**src/rtl/quick_cpu_pkg.sv**
```systemverilog
// rtl/quick_cpu_pkg.sv - shared constants and types for the quick CPU memory slave
//   IO_IN_ADDR / IO_OUT_ADDR : memory-mapped port addresses
//   state_t                  : write FSM states
//   OP_*                     : quick core opcode constants (upper nibble of an instruction byte)
package quick_cpu_pkg;

    localparam logic [7:0] IO_IN_ADDR  = 8'hFE;
    localparam logic [7:0] IO_OUT_ADDR = 8'hFF;

    typedef enum logic {
        IDLE    = 1'b0,
        WR_DATA = 1'b1
    } state_t;

    localparam logic [3:0] OP_NOP = 4'h0;
    localparam logic [3:0] OP_LDA = 4'h1;
    localparam logic [3:0] OP_STA = 4'h2;
    localparam logic [3:0] OP_ADD = 4'h3;
    localparam logic [3:0] OP_SUB = 4'h4;
    localparam logic [3:0] OP_JMP = 4'h5;
    localparam logic [3:0] OP_JZ  = 4'h6;
    localparam logic [3:0] OP_LDI = 4'h7;
    localparam logic [3:0] OP_HLT = 4'hF;

endpackage

```
**src/rtl/quick_cpu_ram.sv**
```systemverilog
// rtl/quick_cpu_ram.sv - DEPTH x 8 RAM, one async read port, one sync write port
//   clk            : write clock
//   we/waddr/wdata : synchronous write port
//   raddr/rdata    : asynchronous read port
// Contents have no reset so they survive a controller reset.
module quick_cpu_ram #(
    parameter int DEPTH = 32,
    parameter int AW    = $clog2(DEPTH)
) (
    input  logic          clk,
    input  logic          we,
    input  logic [AW-1:0] waddr,
    input  logic [7:0]    wdata,
    input  logic [AW-1:0] raddr,
    output logic [7:0]    rdata
);

    logic [7:0] mem [DEPTH];

    always_ff @(posedge clk) begin
        if (we) begin
            mem[waddr] <= wdata;
        end
    end

    assign rdata = mem[raddr];

endmodule

```
**src/rtl/quick_cpu_mem.sv**
```systemverilog
// rtl/quick_cpu_mem.sv - bus slave for the quick CPU core: RAM, IO ports, program loader
//   clk, rst                   : clock, synchronous active-high reset
//   bus_ad/bus_read/bus_write  : core bus (address phase, then data phase for writes)
//   rd_data                    : combinational read data back to the core
//   ld_en/ld_valid/ld_data     : byte-serial program loader (core held in reset)
//   io_in / io_out             : input port at 8'hFE, output register at 8'hFF
//   bus_err                    : sticky protocol-violation flag
module quick_cpu_mem
    import quick_cpu_pkg::*;
#(
    parameter int DEPTH = 32
) (
    input  logic       clk,
    input  logic       rst,
    input  logic [7:0] bus_ad,
    input  logic       bus_read,
    input  logic       bus_write,
    output logic [7:0] rd_data,
    input  logic       ld_en,
    input  logic       ld_valid,
    input  logic [7:0] ld_data,
    input  logic [7:0] io_in,
    output logic [7:0] io_out,
    output logic       bus_err
);

    localparam int         AW      = $clog2(DEPTH);
    localparam logic [7:0] DEPTH_B = 8'(DEPTH);

    state_t        state;
    logic [7:0]    wr_addr;
    logic [AW-1:0] ld_ptr;
    logic          ld_en_q;

    logic          ld_start;
    logic [AW-1:0] ld_addr;
    logic          ram_we;
    logic [AW-1:0] ram_waddr;
    logic [7:0]    ram_wdata;
    logic [7:0]    ram_rdata;

    // A fresh load session always begins at address 0, even if a byte
    // arrives in the very first ld_en cycle before ld_ptr has been cleared.
    assign ld_start = ld_en & ~ld_en_q;
    assign ld_addr  = ld_start ? '0 : ld_ptr;

    always_comb begin
        ram_we    = 1'b0;
        ram_waddr = wr_addr[AW-1:0];
        ram_wdata = bus_ad;
        if (!rst) begin
            if (ld_en) begin
                ram_we    = ld_valid;
                ram_waddr = ld_addr;
                ram_wdata = ld_data;
            end else if (state == WR_DATA && wr_addr < DEPTH_B) begin
                ram_we = 1'b1;
            end
        end
    end

    quick_cpu_ram #(
        .DEPTH (DEPTH),
        .AW    (AW)
    ) u_ram (
        .clk   (clk),
        .we    (ram_we),
        .waddr (ram_waddr),
        .wdata (ram_wdata),
        .raddr (bus_ad[AW-1:0]),
        .rdata (ram_rdata)
    );

    always_comb begin
        rd_data = 8'h00;
        if (bus_read && !ld_en) begin
            if (bus_ad < DEPTH_B) begin
                rd_data = ram_rdata;
            end else if (bus_ad == IO_IN_ADDR) begin
                rd_data = io_in;
            end else if (bus_ad == IO_OUT_ADDR) begin
                rd_data = io_out;
            end
        end
    end

    always_ff @(posedge clk) begin
        if (rst) begin
            state   <= IDLE;
            wr_addr <= 8'h00;
            ld_ptr  <= '0;
            ld_en_q <= 1'b0;
            io_out  <= 8'h00;
            bus_err <= 1'b0;
        end else begin
            ld_en_q <= ld_en;
            if (ld_en) begin
                // Loader owns the RAM; any half-finished bus write is abandoned.
                state <= IDLE;
                if (ld_valid) begin
                    ld_ptr <= ld_addr + 1'b1;
                end else if (ld_start) begin
                    ld_ptr <= '0;
                end
            end else begin
                case (state)
                    IDLE: begin
                        if (bus_write) begin
                            wr_addr <= bus_ad;
                            state   <= WR_DATA;
                            if (bus_read) begin
                                bus_err <= 1'b1;
                            end
                        end
                    end
                    WR_DATA: begin
                        // Data phase: bus_ad carries the data; strobes here are a
                        // violation but do not block the commit.
                        if (wr_addr == IO_OUT_ADDR) begin
                            io_out <= bus_ad;
                        end
                        if (bus_read || bus_write) begin
                            bus_err <= 1'b1;
                        end
                        state <= IDLE;
                    end
                    default: state <= IDLE;
                endcase
            end
        end
    end

endmodule
```
**config.mk**
```make
export PLATFORM = ihp-sg13g2
export DESIGN_NAME = quick_cpu_mem
export DESIGN_NICKNAME = d
export VERILOG_FILES = /design/src/rtl/quick_cpu_pkg.sv /design/src/rtl/quick_cpu_ram.sv /design/src/rtl/quick_cpu_mem.sv
export SDC_FILE = /design/constraint.sdc
export NUM_CORES = 1
export LEC_CHECK = 0
export ABC_AREA = 1
export BUFFER_PORTS_ARGS = -buffer_cell sg13g2_buf_2
export CELL_PAD_IN_SITES_DETAIL_PLACEMENT = 0
export CELL_PAD_IN_SITES_GLOBAL_PLACEMENT = 1
export CORE_UTILIZATION = 37
export CTS_BUF_LIST = sg13g2_buf_8 sg13g2_buf_16
export CTS_CLUSTER_DIAMETER = 200
export CTS_CLUSTER_SIZE = 5
export DETAILED_ROUTE_END_ITERATION = 8
export HOLD_SLACK_MARGIN = 0.02
export PLACE_DENSITY_LB_ADDON = 0.3
export REMOVE_ABC_BUFFERS = 1
export SYNTH_ARGS = -nofsm -noshare
export SYNTH_HDL_FRONTEND = slang
export SYNTH_SLANG_ARGS = --single-unit
export TNS_END_PERCENT = 100
```
**constraint.sdc**
```tcl
create_clock -name clk -period 1.6 [get_ports clk]
set_clock_uncertainty 0.1 [all_clocks]
set_input_delay 0.16 -clock clk [delete_from_list [all_inputs] [get_ports clk]]
set_output_delay 0.16 -clock clk [all_outputs]
set_load 0.03 [all_outputs]
```
# Word level (Yosys, flattened, before mapping)
# Memory sizes are Yosys's and may differ from the RTL's.
# Cells that the tools add are included.
dict set report totals {
  ff_bits 24
  input_bits 30
  n_memories 1
  ramBits 256
}
# name depth word_bits read_ports rd_clocked_by_memory_dff write_ports line
set mem_list {}
lappend mem_list {u_ram.mem 32 8 1 0 1 quick_cpu_ram.sv:18} ;# logic [7:0] mem [DEPTH];
dict set report classes {
  bitwise 4
  magnitude_cmp 2
  n_eq_ne 6
  add_sub_neg 1
  muxes 21
  n_reduce_logical 8
}
# op count
set ops {}
lappend ops {{$mux W8} 6}
lappend ops {{$eq A8 B8 Y1 const B} 3}
lappend ops {{$mux W5} 4}
lappend ops {{$lt A8 B6 Y1 const B} 2}
lappend ops {{$mux W1} 9}
lappend ops {{$reduce_and A3 Y1} 2}
lappend ops {{$add A5 B1 Y5 const B} 1}
lappend ops {{$ne A2 B2 Y1 const B} 2}
lappend ops {{$pmux W1 S2} 2}
lappend ops {{$reduce_and A4 Y1} 1}
lappend ops {{$not A1 Y1} 3}
lappend ops {{$logic_and A1 B1 Y1} 2}
lappend ops {{$ne A2 B1 Y1 const B} 1}
lappend ops {{$reduce_or A2 Y1} 1}
lappend ops {{$and A1 B1 Y1} 1}
lappend ops {{$logic_not A1 Y1} 1}
lappend ops {{$logic_or A1 B1 Y1} 1}

# Logic depth before layout (Yosys ltp)
# Gate-level depths: netlist of run 1.
dict set report logic_depth {
  depth_word 7
  ltp_mapped 14
}

# Modules after synthesis
# A second synthesis of run 1 with hierarchy kept.
dict set report unflattened {
  hier_cells 1756
  area_unflattened_um2 26822.3
}
# module cells_each instances area_each_um2
set modules_own_cells {}
lappend modules_own_cells {quick_cpu_ram 1545 1 23990.0}
lappend modules_own_cells {quick_cpu_mem 211 1 2832.3}

# Worst setup path before layout of run 1
# Ideal clock, no wire load.
dict set report synth_timing {
  path_kind {input-to-output}
  start {input bus_ad[1]}
  end {output rd_data[5]}
  arrival_time_ps 1171
  setup_slack_ps 169
  required_ps 1340
  cell_stages 11
  cell_sequence {buf_2 > inv_4 > nor2_1 > buf_2 > buf_2 > a21oi_1 > nand3_1 > nand3_1 > a21oi_1 > nand2_1 > a21oi_1}
}
dict set report synth_between {
  elab_chain_cells 5
}
# item line
set synth_rtl {}
lappend synth_rtl {{start, declared} quick_cpu_mem.sv:15} ;# input logic [7:0] bus_ad,
lappend synth_rtl {{branches (longest 3 deep; another with $mem_v2 Z32 W8)} --}
lappend synth_rtl {{$mux W8 (*)} quick_cpu_mem.sv:77} ;# if (bus_ad < DEPTH_B) begin
lappend synth_rtl {{$mux W8 (*)} quick_cpu_mem.sv:76} ;# if (bus_read && !ld_en) begin
lappend synth_rtl {{end, declared} quick_cpu_mem.sv:18} ;# output logic [7:0] rd_data,
# Every way passes the cells marked *.

# Worst setup path in the final report of run 1
dict set report layout_timing {
  start {memory u_ram.mem[12][6]}
  end {output rd_data[6]}
}
dict set report layout_between {
  elab_chain_cells 3
}
# item line
set layout_rtl {}
lappend layout_rtl {{start, declared} quick_cpu_ram.sv:18}
lappend layout_rtl {{$mem_v2 Z32 W8} --}
lappend layout_rtl {{$mux W8} quick_cpu_mem.sv:77}
lappend layout_rtl {{$mux W8} quick_cpu_mem.sv:76}
# Every way passes these cells.

==> results of run 1 <==
logic make-up after synthesis:
logic type	count (synthesis)
AO/OA/AOI/OAI	417
buffers and inverters	163
flip-flops	280
other	1
AND/OR/NAND/NOR	727
final cells by class:
class                   count  area, um2  share of cell area
repair buffers            358       4641              0.1387
inverters                  47      308.4            0.009220
flip-flops and latches    280      13730              0.4105
tie cells                 280       2032             0.06074
multi-input cells        1144       9988              0.2986
clock buffers              65       2752             0.08227
state kept, by name (all words and copies together) (netlist names):
register / flops
io_out: 8
state: 1
ld_ptr: 5
ld_en_q: 1
u_ram.mem: 256
wr_addr: 8
bus_err: 1
cells in the final DEF, fill, tap and decap left out, types with 7 or more instances in the layout:
cell type,count
nand2_1,353
o21ai_1,284
tiehi,280
dfrbpq_1,271
nand3_1,131
buf_1,108
nand2b_1,101
a21oi_1,94
buf_2,88
buf_4,84
buf_8,71
buf_16,60
nand2_2,46
nor2_1,40
inv_1,34
nor2_2,20
a22oi_1,18
a21oi_2,17
nor2b_1,17
dlygate4sd3_1,12
dfrbpq_2,9
inv_2,7
path summary, 6_finish.rpt:
path                 endpoint  depth (start not counted)  slack, ns
max reg2reg  u_ram.mem[22][3]                         10       0.10
max                rd_data[6]                          9      -0.08
min          u_ram.mem[20][7]                          4       0.08
min reg2reg  u_ram.mem[17][6]                          2       0.18
cell usage after synthesis:
master / instances
nand2_1: 361
o21ai_1: 284
dfrbpq_1: 280
nand3_1: 131
a21oi_1: 108
nand2b_1: 101
buf_1: 59
nor2_1: 45
inv_1: 39
buf_8: 38
nand2_2: 38
nor2b_1: 19
a22oi_1: 18
buf_2: 17
nor2_2: 15
nor3_1: 7
nand3b_1: 5
a21o_1: 4
inv_4: 4
a21oi_2: 3
inv_2: 3
nand4_1: 3
buf_16: 1
buf_4: 1
inv_8: 1
nand2b_2: 1
nor4_2: 1
tiehi: 1
layer usage:
metal   vias to the layer above  track usage  part of all wire
Metal5                        -            0           0.00079
Metal2                     5604       0.2182              0.53
Metal1                     6423            -                 -
Metal3                      185       0.1496              0.44
Metal4                        3    0.0004832             0.023
repair_timing:
action	in CTS	in global routing
endpoints found under the setup margin	8	257
setup buffers	1	5
resized for setup	43	34
endpoints found under the hold margin	12	2
hold buffers	12	1
pin swaps	24	26
power groups by stage:
stage	clock network, mW	registers [mW]	logic (mW)
floorplan	0	10.5	0.781
global placement	0	10.5	1.49
detailed placement	0	10.6	1.51
global route	8.23	10.5	1.75
finish	7.89	10.5	1.58
CTS	7.94	10.5	1.56
worst max-delay path, stage by stage, from the launching register on:
cell and delay (ns):
dfrbpq_1 0.17, nand2b_1 0.08, nand2_1 0.05, nand3_1 0.08, nand3_1 0.06, buf_4 0.11, nand3_1 0.20, nand3_1 0.13
a21oi_1 0.09, buf_4 0.11
stage by stage:
| stage | util | area (um2) | hold WS [ns] | setup TNS [ns] |
|---|---|---|---|---|
| floorplan | - | 25890 | 0.1127 | -19.44 |
| global placement | 0.4481 | 30130 | 0.1741 | -8.883 |
| detailed placement | 0.4481 | 30130 | 0.1789 | -16.19 |
| CTS | 0.4948 | 33270 | 0.04705 | -0.7626 |
| global route | 0.4975 | 33460 | 0.04211 | -1.431 |
| finish | 0.4975 | 33460 | 0.08067 | -0.3298 |
==> results.yml, run 1 <==
detailed_routing:
  wl_per_cell_um: 27.98
  drtAntennaViolNets: 0
  wl_metal4_mm: 1.376
  wl_metal2_mm: 32.38
  drcViolationCount: 0
  drt_first_pass_iters: 4
  avgViaCountPerCell: 5.619
  drt_iter0_markers: 669
  vias: 12220
  routed_wl_mm: 60.83
  wl_metal3_mm: 27.02
timing:
  fin_crit_ns: 1.676
  drv_fanout: 0
  hold_viol_final: 0
  maxSlewViolCount: 0
  setup_viol: 8
  fin_ws_ns: -0.07647
  clock.fmax_mhz: 596.5
  maxSlewHeadroom: 0.8658
  grt_setup_unrepaired: "true"
  fin_crit_sh: 1.048
  worstMarginPinSlew_ns: 0.3364
synth:
  ys_seq_elements: 280
  synth_xor_area_frac: 0
  synth.top_cell.area_share: 0.5400
  synthesis.area_mm2: 0.02540
  synth_cell_types: 28
  synthCells: 1588
  synthMuxAreaShare: 0
  synth-compound-area-share: 0.1514
  ys_seq_area_frac: 0.5400
  synth.avg_cell_area_um2: 16.00
  synth_simple_gate_area_frac: 0.2361
  synthTopCellsByArea: "dfrbpq_1 54%, nand2_1 10%, o21ai_1 10%, nand3_1 4.7%, a21oi_1 3.9%"
  synth_warnings: 1
  netlist.top_cell.by_area: "dfrbpq_1"
  synth_comb_area_leader: "simple AND/OR/NAND/NOR gates"
power:
  clock_power_share: 0.395
  p_total_mw: 19.95
  p_int_mw: 16.44
  netSwitchingFraction: 0.1759
  p_sw_mw: 3.510
  pwr_density_cell_mw_per_mm2: 596.4
  seq_power_share: 0.526
  pwr-share-comb: 0.079
  leakage_nw: 2319
  ir_drop_v: 0.02085
worst_setup_path:
  crit_fanout: 2
  crit_type: "reg -> out"
  cp-startpoint: "u_ram.mem[12][6]"
  worstPathArrival_ns: 1.42
  startpoint_type: "flip-flop"
  worstSetupEndpointType: "output pin"
  crit_required_ns: 1.34
  timing.rr.start: "ld_en_q"
cells_and_area:
  n_antenna_cell: 0
  drive_gt1_frac: 0.1904
  n_fill_cell: 3936
  fin_cells: 2174
  nets: 2206
  area_delta_synth_final_pct: 31.71
place:
  dp_cells: 2095
  gp_congestion: 0.4549
  hpwl_mm: 46.24
  dpl_worst_slack_ns: -0.3272
  io_buffers: 46
status:
  run_status: "complete, but fails checks"
  violations: "setup timing"
global_routing:
  overflow: 0
  grt_pass1_vias: 12530
  antenna_found_initial: 0
  grt_pass1_wl_mm: 91.07
  grtUsageTotal: 0.09045
  grt_max_degree: 9
cts:
  clk_pin_slew_ns: 0.02
  ctsRootBufferMaster: "buf_8"
  cts_tree: "done"
  cts_buffer_depth: 3
  cts.htree.levels: 3
  numClockSinks: 280
  cts_made_buffers: 65
  worstSkewPairLatency_ns: 0.35
hold_path:
  hold_start: "ld_data[7]"
  hp-class: "in -> reg"
floorplanning:
  ioPinCount: 47
  core_mm2: 0.06724
  rows: 68
  taps: 0
  start_util: 0.3778
  die_h_um: 297.0
  fp.dieArea_mm2: 0.08822
  die_w_um: 297.0
job:
  max-cap-violations: 0
Power figures use the tool's default switching activity.
==> run 2: changes to the inputs <==
--- a/config.mk
+++ b/config.mk
@@ -15,6 +15,7 @@
 export CTS_CLUSTER_SIZE = 5
 export DETAILED_ROUTE_END_ITERATION = 8
 export HOLD_SLACK_MARGIN = 0.02
+export MAX_ROUTING_LAYER = Metal4
 export PLACE_DENSITY_LB_ADDON = 0.3
 export REMOVE_ABC_BUFFERS = 1
 export SYNTH_ARGS = -nofsm -noshare
==> run 2 against run 1 <==
The run still ends with setup timing unresolved. Combinational power about the same. First-iteration DRC count up 3.1%. Hold slack worse by 0.0022 ns. Largest cell class unchanged. Highest routed layer is now Metal4. Count of clock-buffer cells in the layout unchanged. Sequential power about the same. Critical path depth up 3. Wire length up 0.12%. Critical endpoint is now rd_data[0]. Maximum frequency about the same. Critical path type is now in -> out.
==> results.yml, run 2 (synthesis results as in run 1) <==
place:
  dp_cells: 2095
  hpwl_mm: 46.24
  io_buffers: 46
  gp_congestion: 0.5566
worst_setup_path:
  slowest_delay_ns: 0.21
  slowest_stage: "nand3b_1"
  worstSetupEndpointType: "output pin"
  worstPathArrival_ns: 1.42
  timing.rr.end: "u_ram.mem[22][0]"
  cp_cell_sequence: "buf_4 > inv_4 > buf_4 > buf_8 > nor2_1 > nand3b_1 > nand3_1 > nand3_1 > a21oi_2 > nand2_2 > a21oi_2 > buf_8"
  startpoint_type: "input port"
  ff2ff_path_depth: 10
  cp_top_family: "simple AND/OR/NAND/NOR gates"
  crit_required_ns: 1.34
  timing.rr.start: "ld_en_q"
  crit_fanout: 8
  crit_type: "in -> out"
  critPathBufInv: 5
  rrSetupSlack_ns: 0.13
detailed_routing:
  avgViaCountPerCell: 5.657
  drtAntennaViolNets: 0
  wl_per_cell_um: 28.01
  routed_wl_mm: 60.90
  drt_first_pass_iters: 4
  drcViolationCount: 0
  drt_iter0_markers: 690
  vias: 12300
floorplanning:
  taps: 0
  fp.dieArea_mm2: 0.08822
  start_util: 0.3778
  rows: 68
  die_w_um: 297.0
  ioPinCount: 47
  core_mm2: 0.06724
  die_h_um: 297.0
global_routing:
  antenna_found_initial: 0
  grt_pass1_vias: 12620
  grt_max_degree: 9
  grtUsageTotal: 0.1250
  overflow: 0
  grt_pass1_wl_mm: 91.27
timing:
  setup_viol: 8
  fin_crit_ns: 1.677
  hold_viol_final: 0
  drv_fanout: 0
  fin_crit_sh: 1.048
  grt_setup_unrepaired: "true"
  clock.fmax_mhz: 596.2
  maxSlewHeadroom: 0.8567
  fin_ws_ns: -0.07717
  worstMarginPinSlew_ns: 0.3594
  hold_slack_ns: 0.07844
  maxSlewViolCount: 0
power:
  p_total_mw: 19.96
  pwr_density_cell_mw_per_mm2: 596.7
  leakage_nw: 2318
  ir_drop_v: 0.02090
cts:
  numClockSinks: 280
  ctsRootBufferMaster: "buf_8"
  cts_tree: "done"
  cts_made_buffers: 65
  clk_pin_slew_ns: 0.02
  cts.htree.levels: 3
  worstSkewPairLatency_ns: 0.35
  cts_buffer_depth: 3
status:
  violations: "setup timing"
  run_status: "complete, but fails checks"
cells_and_area:
  area_delta_synth_final_pct: 31.72
  mostFrequentLayoutCell: "nand2_1"
  drive_gt1_frac: 0.1914
  largest_register_ff_count: 256
  layout_common_cells: "353 x nand2_1, 284 x o21ai_1, 280 x tiehi"
  n_fill_cell: 3937
  nets: 2206
  regMostFlops: "u_ram.mem"
  reg_top3: "u_ram.mem: 256 flops, io_out: 8 flops, wr_addr: 8 flops"
  n_antenna_cell: 0
  fin_cells: 2174
hold_path:
  hp-class: "in -> reg"
  hold_start: "ld_data[7]"
  whs_endpoint: "u_ram.mem[20][7]"
  whs_path_depth: 4
job:
  max-cap-violations: 0
## run 2: routing by layer
metal	global-route usage	wire (um)
Metal2	0.2185	32720
Metal3	0.1494	27160
Metal4	0.0005798	1018
Metal5	-	0
## run 2: final cells by class
class,count,area [um2],share of cell area
Inverter,47,308.4,0.009219
Tie cell,280,2032,0.06073
Multi-Input combinational cell,1144,9988,0.2985
Sequential cell,280,13730,0.4104
Clock buffer,65,2752,0.08226
Timing Repair Buffer,358,4645,0.1388
## run 2: what timing repair did
item                                    in CTS  in global routing
pin swaps                                   24                 27
cloned                                       0                  0
endpoints found under the setup margin       8                257
hold buffers                                12                  1
hold endpoints to repair                    12                  2
setup buffers                                1                  5
resized for setup                           43                 36
## run 2: power by group
part | switching [mW] | total, mW | internal [mW]
clock | 2.45 | 7.90 | 5.45
combinational | 0.884 | 1.58 | 0.697
sequential | 0.188 | 10.5 | 10.3
total | 3.52 | 20.0 | 16.4
## run 2: worst max-delay path by stage
| stage | from | to | depth (start not counted) |
|---|---|---|---|
| detailed placement | bus_ad[0] | rd_data[5] | 14 |
| global placement | bus_ad[0] | rd_data[5] | 14 |
| global route | u_ram.mem[8][7] | rd_data[7] | 8 |
| floorplan | bus_ad[1] | rd_data[1] | 8 |
| finish | bus_ad[0] | rd_data[0] | 12 |
| CTS | u_ram.mem[29][7] | rd_data[7] | 9 |
## run 2: worst register-to-register path, delay by kind of cell (launching register included)
family,cells,stage delay [ns]
flops,1,0.19
compound gates,2,0.30
buf+inv,4,0.39
simple gates,4,0.35
## run 2: stage by stage
stage / setup slack [ns] / utilization / setup TNS, ns / instance area (um2)
5_1_grt: -0.2050 / 0.4976 / -1.427 / 33460
4_1_cts: -0.1328 / 0.4948 / -0.7626 / 33270
3_5_place_dp: -0.3272 / 0.4481 / -16.19 / 30130
3_3_place_gp: -0.3100 / 0.4481 / -8.883 / 30130
2_1_floorplan: -0.7405 / - / -19.44 / 25890
6_report: -0.07717 / 0.4976 / -0.3902 / 33460
==> run 3: changes to the inputs <==
==> constraint.sdc (replaced) <==
create_clock -name clk -period 1.6 [get_ports clk]
set_clock_uncertainty 0.1 [all_clocks]
set_input_delay 0.16 -clock clk [delete_from_list [all_inputs] [get_ports clk]]
set_output_delay 0.16 -clock clk [all_outputs]
set_load 0.005 [all_outputs]
==> run 3 against run 2 <==
Die area unchanged. Core utilization decreased by 0.32 points. Count of clock-buffer cells in the layout unchanged. The flow still finishes with violations (setup timing). Global-route usage about the same. Final cell count increased by 0.14%. Sequential share of layout area increased by 0.24 points. Register-to-register slack about the same. Critical endpoint is now rd_data[6].
==> results.yml, run 3 (synthesis results as in run 1) <==
status:
  run_status: "complete, but fails checks"
  violations: "setup timing"
timing:
  clock.fmax_mhz: 585.0
  drv_fanout: 0
  setup_viol: 5
  maxSlewViolCount: 0
  worstMarginPinSlew_ns: 0.3374
  fin_setup_tns_ns: -0.2343
  maxSlewHeadroom: 0.8654
  hold_viol_final: 0
  grt_setup_unrepaired: "true"
  fin_crit_ns: 1.709
  fin_crit_sh: 1.068
  fin_ws_ns: -0.1095
cells_and_area:
  layout_common_cells: "349 x nand2_1, 284 x o21ai_1, 280 x tiehi"
  fin_cells: 2177
  n_fill_cell: 3930
  seqCellArea_mm2: 0.01372
  nets: 2209
  drive_gt1_frac: 0.1819
  area_delta_synth_final_pct: 30.86
  multi_input_area_mm2: 0.009937
  mostFrequentLayoutCell: "nand2_1"
  reg_top3: "u_ram.mem: 256 flops, io_out: 8 flops, wr_addr: 8 flops"
  regMostFlops: "u_ram.mem"
  final_area_mm2: 0.03324
  n_antenna_cell: 0
  largest_register_ff_count: 256
floorplanning:
  die_w_um: 297.0
  rows: 68
  die_h_um: 297.0
  fp.dieArea_mm2: 0.08822
  ioPinCount: 47
  taps: 0
  start_util: 0.3778
  core_mm2: 0.06724
detailed_routing:
  wl_metal2_mm: 32.58
  routed_wl_mm: 61.21
  wl_metal4_mm: 1.619
  avgViaCountPerCell: 5.632
  drt_first_pass_iters: 4
  route.top_layer_used: "Metal4"
  drtAntennaViolNets: 0
  vias: 12260
  drcViolationCount: 0
  wl_per_cell_um: 28.12
  wl_metal3_mm: 27.01
  drt_iter0_markers: 564
global_routing:
  grt_pass1_wl_mm: 91.58
  grt_max_degree: 9
  grtUsageTotal: 0.1247
  antenna_found_initial: 0
  overflow: 0
  grt_pass1_vias: 12630
place:
  dp_cells: 2098
  dpl_worst_slack_ns: -0.2639
  io_buffers: 46
  gp_congestion: 0.5557
  hpwl_mm: 47.30
  placed_area_mm2: 0.03004
power:
  leakage_nw: 2333
  pwr_density_cell_mw_per_mm2: 598.6
  ir_drop_v: 0.01448
  p_total_mw: 19.90
worst_setup_path:
  crit_type: "reg -> out"
  worstPathArrival_ns: 1.45
  startpoint_type: "flip-flop"
  crit_required_ns: 1.34
  ff2ff_path_depth: 12
  crit_fanout: 2
  worstSetupEndpointType: "output pin"
cts:
  cts.htree.levels: 3
  numClockSinks: 280
  cts_buffer_depth: 3
  cts_tree: "done"
  cts_made_buffers: 65
  worstSkewPairLatency_ns: 0.34
  ctsRootBufferMaster: "buf_8"
  clk_pin_slew_ns: 0.02
hold_path:
  hp-class: "in -> reg"
  whs_path_depth: 3
job:
  max-cap-violations: 0
## run 3: path summary, 6_finish.rpt
kind	from	endpoint	slack, ns
worst max register to register	ld_en_q	u_ram.mem[30][4]	0.12
worst max-delay path	u_ram.mem[13][6]	rd_data[6]	-0.11
worst min register to register	u_ram.mem[12][7]	u_ram.mem[12][7]	0.18
worst min-delay path	rst	ld_en_q	0.05
## run 3: routing by layer
| layer | vias up | GRT usage |
|---|---|---|
| Metal5 | - | - |
| Metal4 | 0 | 0.002078 |
| Metal3 | 203 | 0.1458 |
| Metal2 | 5628 | 0.2207 |
| Metal1 | 6430 | - |
## run 3: final cells by class
type / count / area share
repair buffers: 361 / 0.1349
clock buffers: 65 / 0.08280
flip-flops and latches: 280 / 0.4129
inverters: 47 / 0.009334
tie cells: 280 / 0.06113
multi-input cells: 1144 / 0.2989
## run 3: power by group
part	internal [mW]	switching (mW)
sequential	10.3	0.191
clock	5.45	2.42
combinational	0.675	0.869
## run 3: critical path, cell delays in order, from the launching register on
cell and delay, ns:
dfrbpq_2 0.19, inv_2 0.03, a21oi_2 0.06, nand2_2 0.05
nand3_1 0.04, nand3_1 0.21, nand3_1 0.15, nand3_1 0.17
a21oi_1 0.12, buf_2 0.10
## run 3: stage by stage
| stage | hold WS [ns] | utilization |
|---|---|---|
| final | 0.05170 | 0.4944 |
| after global routing | 0.04172 | 0.4944 |
| after CTS | 0.03122 | 0.4928 |
| after detailed placement | 0.1785 | 0.4467 |
| after global placement | 0.1750 | 0.4467 |
| after floorplan | 0.1127 | - |
## run 3: repair_timing
item                                   CTS  global route
setup buffers                            2             3
gates resized for setup                 42            17
endpoints found under the hold margin   12             0
setup endpoints to repair                8           205
hold buffers                            11             0
pin swaps                               25            28
